--- src/rtl/state_framer.sv ---
// Snapshots cracker state at frame start and streams it as a framed byte sequence
// (five headed records, XOR checksum, footer) over a valid/ready byte interface.
module state_framer #(
    parameter int PW_CHARS   = 20,
    parameter int HASH_COUNT = 2
) (
    input  logic                      clk,
    input  logic                      reset,
    input  logic                      continuous,
    input  logic                      frame_req,
    input  logic [4:0]                password_len,
    input  logic [8*PW_CHARS-1:0]     password_chars,
    input  logic [128*HASH_COUNT-1:0] hashes,
    input  logic [127:0]              current_hash,
    input  logic [4:0]                ntcrackfpga_state,
    input  logic [3:0]                hashchecker_state,
    input  logic [5:0]                md4block_step,
    output logic [7:0]                out_data,
    output logic                      out_valid,
    input  logic                      out_ready,
    output logic                      busy,
    output logic                      frame_done
);
    localparam int FRAME_LEN = 50 + PW_CHARS + 16*HASH_COUNT;
    localparam int IDX_W     = $clog2(FRAME_LEN);
    localparam int PW_BITS   = 8*PW_CHARS;
    localparam int HASH_BITS = 128*HASH_COUNT;

    // First index of each region after the record-1 block (indices 0..5)
    localparam int OFS_PW   = 11;
    localparam int OFS_R3   = OFS_PW + PW_CHARS;
    localparam int OFS_HASH = OFS_R3 + 5;
    localparam int OFS_R4   = OFS_HASH + 16*HASH_COUNT;
    localparam int OFS_CUR  = OFS_R4 + 5;
    localparam int OFS_R5   = OFS_CUR + 16;
    localparam int OFS_ST   = OFS_R5 + 5;
    localparam int OFS_CK   = OFS_ST + 3;
    localparam int OFS_FT   = OFS_CK + 1;
    localparam logic [IDX_W-1:0] LAST = IDX_W'(FRAME_LEN - 1);

    typedef enum logic {IDLE, SEND} state_t;
    state_t state;

    logic [IDX_W-1:0]     idx;
    logic [7:0]           csum;
    logic [4:0]           snap_len;
    logic [PW_BITS-1:0]   snap_pw;
    logic [HASH_BITS-1:0] snap_hash;
    logic [127:0]         snap_cur;
    logic [4:0]           snap_st;
    logic [3:0]           snap_hc;
    logic [5:0]           snap_md;

    logic [PW_BITS-1:0]   pw_sh;
    logic [HASH_BITS-1:0] hash_sh;
    logic [127:0]         cur_sh;
    logic [7:0]           nxt_byte;
    int                   n;

    function automatic logic [7:0] hdr_byte(input int pos, input logic [7:0] id);
        case (pos)
            0:       return 8'h0A;
            1:       return 8'h55;
            2:       return 8'hFA;
            3:       return 8'hCE;
            default: return id;
        endcase
    endfunction

    function automatic logic [7:0] ftr_byte(input int pos);
        case (pos)
            0:       return 8'hA2;
            1:       return 8'h5E;
            2:       return 8'hFA;
            3:       return 8'hCE;
            default: return 8'h00;
        endcase
    endfunction

    // Byte at index idx+1, i.e. the one loaded when the current byte is accepted
    always_comb begin
        n        = int'(idx) + 1;
        pw_sh    = snap_pw   << (8*(n - OFS_PW));
        hash_sh  = snap_hash << (8*(n - OFS_HASH));
        cur_sh   = snap_cur  << (8*(n - OFS_CUR));
        nxt_byte = 8'h00;
        if (n < 5)              nxt_byte = hdr_byte(n, 8'h01);
        else if (n == 5)        nxt_byte = {3'b0, snap_len};
        else if (n < OFS_PW)    nxt_byte = hdr_byte(n - 6, 8'h02);
        else if (n < OFS_R3)    nxt_byte = pw_sh[PW_BITS-1 -: 8];
        else if (n < OFS_HASH)  nxt_byte = hdr_byte(n - OFS_R3, 8'h03);
        else if (n < OFS_R4)    nxt_byte = hash_sh[HASH_BITS-1 -: 8];
        else if (n < OFS_CUR)   nxt_byte = hdr_byte(n - OFS_R4, 8'h04);
        else if (n < OFS_R5)    nxt_byte = cur_sh[127 -: 8];
        else if (n < OFS_ST)    nxt_byte = hdr_byte(n - OFS_R5, 8'h05);
        else if (n == OFS_ST)   nxt_byte = {3'b0, snap_st};
        else if (n == OFS_ST+1) nxt_byte = {4'b0, snap_hc};
        else if (n == OFS_ST+2) nxt_byte = {2'b0, snap_md};
        else if (n == OFS_CK)   nxt_byte = csum ^ out_data;   // fold in the byte being accepted
        else                    nxt_byte = ftr_byte(n - OFS_FT);
    end

    always_ff @(posedge clk or posedge reset) begin
        if (reset) begin
            state      <= IDLE;
            idx        <= '0;
            csum       <= 8'h00;
            out_data   <= 8'h00;
            out_valid  <= 1'b0;
            busy       <= 1'b0;
            frame_done <= 1'b0;
            snap_len   <= '0;
            snap_pw    <= '0;
            snap_hash  <= '0;
            snap_cur   <= '0;
            snap_st    <= '0;
            snap_hc    <= '0;
            snap_md    <= '0;
        end else begin
            frame_done <= 1'b0;
            case (state)
                IDLE: begin
                    if (continuous || frame_req) begin
                        snap_len  <= password_len;
                        snap_pw   <= password_chars;
                        snap_hash <= hashes;
                        snap_cur  <= current_hash;
                        snap_st   <= ntcrackfpga_state;
                        snap_hc   <= hashchecker_state;
                        snap_md   <= md4block_step;
                        idx       <= '0;
                        csum      <= 8'h00;
                        out_data  <= 8'h0A;
                        out_valid <= 1'b1;
                        busy      <= 1'b1;
                        state     <= SEND;
                    end
                end
                SEND: begin
                    if (out_ready) begin
                        if (idx == LAST) begin
                            idx        <= '0;
                            csum       <= 8'h00;
                            out_data   <= 8'h00;
                            out_valid  <= 1'b0;
                            busy       <= 1'b0;
                            frame_done <= 1'b1;
                            state      <= IDLE;
                        end else begin
                            idx      <= idx + 1'b1;
                            csum     <= csum ^ out_data;
                            out_data <= nxt_byte;
                        end
                    end
                end
                default: state <= IDLE;
            endcase
        end
    end
endmodule
--- config.mk ---
export PLATFORM = asap7
export DESIGN_NAME = state_framer
export DESIGN_NICKNAME = d
export VERILOG_FILES = /design/src/rtl/state_framer.sv
export SDC_FILE = /design/constraint.sdc
export NUM_CORES = 2
export LEC_CHECK = 0
export BUFFER_PORTS_ARGS = -buffer_cell BUFx2_ASAP7_75t_R
export CORE_ASPECT_RATIO = 0.75
export CORE_UTILIZATION = 55
export CORNER = TC
export DETAILED_ROUTE_END_ITERATION = 8
export GPL_TIMING_DRIVEN = 1
export PLACE_DENSITY = 0.79
export REMOVE_ABC_BUFFERS = 1
export SLEW_MARGIN = 5
export SYNTH_ARGS = -nofsm -noshare
export SYNTH_HDL_FRONTEND = slang
export SYNTH_SLANG_ARGS = --single-unit
export TNS_END_PERCENT = 30
--- constraint.sdc ---
# times in ps, capacitances in fF
create_clock -name clk -period 1980 [get_ports clk]
set_input_delay 198 -clock clk [delete_from_list [all_inputs] [get_ports clk]]
set_output_delay 198 -clock clk [all_outputs]
set_load 5 [all_outputs]
======== Word level (Yosys, flattened, before mapping) ========
Index checks and enable logic that the tools add are counted.
word-level totals
  word-level logic and storage cells ...... 115
  output and inout port bits .............. 11
  input bits .............................. 569
  flip-flop bits (word level) ............. 590
cells by class
  mux-type cells .......................... 42
  bitwise operators ....................... 2
  reduce and logical (&&, ||, !) cells .... 10
  equality and inequality tests ........... 27
  $lt $le $gt $ge ......................... 8
  add/sub/neg operators ................... 10
  shifts and indexed selects .............. 3
operators with widths
  cell                                                                          count
  32-bit by 2-bit == test with 1-bit output, second input constant              10
  256-bit by 32-bit << shifter with 256-bit output                              1
  32-bit logical NOT                                                            6
  8-bit case mux with 4 select lines                                            6
  32-bit by 1-bit == test with 1-bit output, second input constant              5
  160-bit by 32-bit << shifter with 160-bit output                              1
  8-bit two-way mux                                                             19
  128-bit by 32-bit << shifter with 128-bit output                              1
  8-bit by 7-bit subtractor with 9-bit output, second input constant            4
  8-bit by 7-bit == test with 1-bit output, second input constant               4
  8-bit by 7-bit less-than comparator with 1-bit output, second input constant  4
  8-bit case mux with 2 select lines                                            2
  7-bit two-way mux                                                             3
  8-bit by 2-bit == test with 1-bit output, second input constant               2
  7-bit case mux with 2 select lines                                            1
  1-bit two-way mux                                                             9
  8-bit by 3-bit subtractor with 9-bit output, second input constant            1
  8-bit by 4-bit subtractor with 9-bit output, second input constant            1
  8-bit by 5-bit subtractor with 9-bit output, second input constant            1
  8-bit by 6-bit subtractor with 9-bit output, second input constant            1
  7-bit by 1-bit adder with 8-bit output, second input constant                 1
  8-bit by 1-bit == test with 1-bit output, second input constant               1
  8-bit by 3-bit == test with 1-bit output, second input constant               1
  8-bit by 3-bit less-than comparator with 1-bit output, second input constant  1
  13 further kinds                                                              16

======== Logic depth before layout (Yosys ltp) ========
  word-level depth ........................ 20
  mapped depth ............................ 11
  gate-level depth less buffers ........... 8

======== Least setup slack after synthesis ========
OpenSTA, ideal clock, no wires.
  path type ............................... in2reg
  start point ............................. input port continuous
  end point ............................... register snap_pw[23]
  required time ........................... 1961.2 ps
  setup time .............................. 18.8 ps
  setup slack ............................. 1583.4 ps
  stages .................................. 7
  path buffers ............................ 4
  arrival ................................. 377.8 ps
  cell sequence ........................... NOR2x1 -> OR2x2 -> BUFx3 -> BUFx2 -> BUFx2 -> BUFx2 -> OA21x2
between the ends
  longest elaborated chain between the ends .. 2
RTL lines
  item                           RTL line  text
  start: declaration             9         input logic continuous,
  1-bit logical OR               123       if (continuous || frame_req) begin
  2-bit AND reduction (no line)  --
  end signal: assignment         125       snap_pw <= password_chars;
  end: declaration               47        logic [PW_BITS-1:0] snap_pw;
No other way between the ends.
A chain may end at the register's enable or synchronous reset.

======== Worst setup path in the final report ========
  start point ............................. register state
  end point ............................... register snap_pw[11]
between the ends
  longest elaborated chain between the ends .. 2
RTL lines
  item                           RTL line  text
  start: declaration             42        state_t state;
  start signal: assignment       105       state <= IDLE;
  start signal: assignment       136       state <= SEND;
  start signal: assignment       148       state <= IDLE;
  1-bit inverter (no line)       --
  2-bit AND reduction (no line)  --
No other way between the ends.

==> summary.md <==
| Metric | Value |
|---|---|
| Top cell type's share of synthesized area | about half |
| VDD IR-drop max | roughly 1.5 mV |
| Postcts setup bufs | 0 |
| Die area | about 950 um^2 |
| Antenna-violating nets left | 0 |
| Post-Layout Cell Count | ~4300 |
| #FFs+latches synth | about 600 |
| Area after DPL | between 500 and 600 um^2 |
| DR vias | roughly 34000 |
| Mapped cell area | around 460 um^2 |
| Type of the worst setup path | register to register |
| Fillers | between 4000 and 5000 |
| Gr ovfl total | 0 |
| Die height | ~27 um |
| M3 wire length | 5.33 mm |
| # nets final | roughly 4600 |
| Rows | a little over 90 |
| Distinct cells, synth | 46 |
| HP Class | register to register |
| Worst-path clk slew | 19 ps |
| Clk_skew | 15.0 ps |
| RSZ-0062 raised after global routing | no |
| Clk sink count | 590 |
| GRT Total Usage | between 10% and 20% |
| PwrDens | 1860 nW/um^2 |
| Power, Total | between 0.9 and 1 mW |
| Initial core utilization | about 55% |
| DRT Pass-1 Iters | 4 |
| H-tree depth | 1 |
| Core area | 825 um^2 |
| Largest net degree at the start of global routing | approximately 180 |
| Gp weighted congestion | about 0.6 |
| M2 WL | ~3.8 mm |
| Final setup vio count | 0 |
| Worst path cell trace | INVx1 > OR2x4 > BUFx6f > BUFx24 > BUFx6f > BUFx6f > OA21x2 |
| Share of layout cells above drive strength 1 | roughly two fifths |
| Syn Area/Cell | ~0.15 um^2 |
| Bufs on Longest Clock Path | 3 |
| Fin. Hold Viols | 0 |
| DRC | 0 |
| Post-layout min period | between 600 and 700 ps |
| Total CTS buffers | 31 |
| Startpoint Class | register |
| Crit-path most repeated cell | BUFx6f |
| Ys flop type | DFFASRHQNx1 |
| Leak Pwr | between 300 and 400 nW |
| Sequential element share of the synthesized area | about half |
| First-pass GRT wire length | roughly 17 mm |
| Relative slew slack | about 2.0% |
| Leading area contributor after synthesis | DFFASRHQNx1 |
| WHS | about 58 ps |
| Critical path capture point type | register |
| Vias in the first global route | 29900 |
| Port bufs | between 500 and 600 |
| Top post-synthesis cells by area | DFFASRHQNx1 49%, OA21x2 14%, NAND2x1 14% |
| Worst Path Arrival | 765 ps |
| Final Util | 64.5% |
| Ports | 580 |
| Critical path required time | roughly 2100 ps |
| Setup slack, reg-to-reg | 1299 ps |
| DP HPWL | just over 8 mm |
| Hold buffers post-CTS | 0 |
| Die Wd | between 30 and 40 um |
| Initial DRC count | 1003 |
| Resized Gates After CTS | 0 |
| CTS tree | done |
| Dpl cells | ~4200 |
| Max-slew violations | 0 |
| Max Freq | 1470 MHz |
| Post-detailed-route via-to-cell ratio | between 7 and 8 |
| Fin area | ~530 um^2 |
| Final wirelength | between 10 and 15 mm |
| Critical path's slowest cell | OR2x4 |
| Clock root buffer | BUFx8 |
| Mapped Cells | 3065 |
| Measured slew at the worst slew-check pin | 314 ps |
| N_diodes | 0 |
| WL/cell | about 2.7 um |
| Cells on Worst Hold Path | 1 |
| Tcrit/Tclk final | between 30% and 40% |
| Max incr delay on CP | approximately 110 ps |
| Max-Cap Viols | 0 |
| Ys Warns | 1 |
| M4 WL post-DR | about 2.0 mm |
| Crit path max fanout | between 100 and 150 |
| Skew-Pair Late Insertion Delay | ~110 ps |
| Syn-to-layout area delta | 16.5% |
| Post-synth ARST share | 100% |
| R2R depth | 7 |
| Status | finished, final reports clean |
## final timing paths
| kind | end | start |
|---|---|---|
| hold reg to reg | busy | busy |
| hold / removal | busy | busy |
| min in group asynchronous | snap_cur[67] | reset |
| setup reg to reg | snap_pw[11] | state |
| max in group asynchronous | snap_pw[68] | reset |
| setup / recovery | snap_pw[11] | state |
## metal layers
metal	part of all wire [%]	up-vias	track usage [%]
M7	0	-	0
M6	0.068	0	0
M5	5.8	14	4.87
M4	17	507	5.98
M3	45	2890	27.1
M2	32	18400	34.8
M1	-	11800	-
## critical path, delay by kind of cell, from the launching register on
kind	cells	cell delay (ps)
buf+inv	5	255
simple gates	1	109
flops	1	67
compound gates	1	57
## cell families (layout without fill, tap and decap cells)
kind of cell	count (synthesis)	after routing	share of synthesized area, %
buffers and inverters	426	852	5.78
XOR/XNOR	29	29	1.02
flip-flops	590	590	49.0
AND/OR/NAND/NOR	962	962	18.7
AO/OA/AOI/OAI	1057	1057	25.5
other	1	590	0.00958
## area by class of cell
type,instances,area [um^2],share of cell area (%)
repair buffers,610,48.1,9.04
tie cells,590,25.8,4.85
well taps,231,6.74,1.27
clock buffers,43,11.4,2.15
clock inverters,13,1.55,0.291
flip-flops and latches,590,224,42.0
multi-input cells,2048,206,38.8
inverters,186,8.27,1.55
## power by group
| part | switching (mW) | total [mW] | internal, mW |
|---|---|---|---|
| Sequential | 0.0273 | 0.353 | 0.325 |
| Clock | 0.127 | 0.251 | 0.125 |
| Combinational | 0.200 | 0.388 | 0.188 |
## cells in the final DEF, fill, tap and decap left out, types with 15 or more instances in the layout
master | netlist | final
OR4x1 | 15 | 15
XNOR2x2 | 21 | 21
NAND2x1 | 714 | 714
OA21x2 | 644 | 644
AO21x1 | 75 | 75
OAI21x1 | 34 | 34
DFFASRHQNx1 | 590 | 590
OA222x2 | 25 | 25
TIEHIx1 | 1 | 590
AND4x1 | 15 | 15
INVx1 | 184 | 181
BUFx16f | 0 | 28
BUFx2 | 216 | 582
NOR2x1 | 18 | 18
AND3x1 | 38 | 38
AO221x1 | 22 | 22
OR3x1 | 77 | 77
OAI22x1 | 24 | 24
AND2x2 | 51 | 51
OR2x2 | 20 | 19
OA211x2 | 172 | 172
## metrics by stage
step	worst slack, ps	TNS (ps)
final	1299	0
after global routing	1324	0
after CTS	1322	0
after detailed placement	1221	0
after global placement	1223	0
after floorplan	-421	-221449
## cells in the mapped netlist (18+ instances only)
cell / n
OR2x2: 20
NOR2x1: 18
BUFx2: 216
OR3x1: 77
AO21x1: 75
AND2x2: 51
OAI22x1: 24
AO221x1: 22
BUFx3: 19
AND3x1: 38
INVx1: 184
OA211x2: 172
DFFASRHQNx1: 590
NAND2x1: 714
OA222x2: 25
XNOR2x2: 21
OAI21x1: 34
OA21x2: 644
## state kept, by name (all words and copies together) (netlist names), 4 cells and up
register,cells
snap_cur,128
snap_md,6
snap_st,5
idx,7
snap_len,5
csum,8
snap_hash,256
snap_pw,160
snap_hc,4
out_data,8
(Power assumes the default switching activity.)
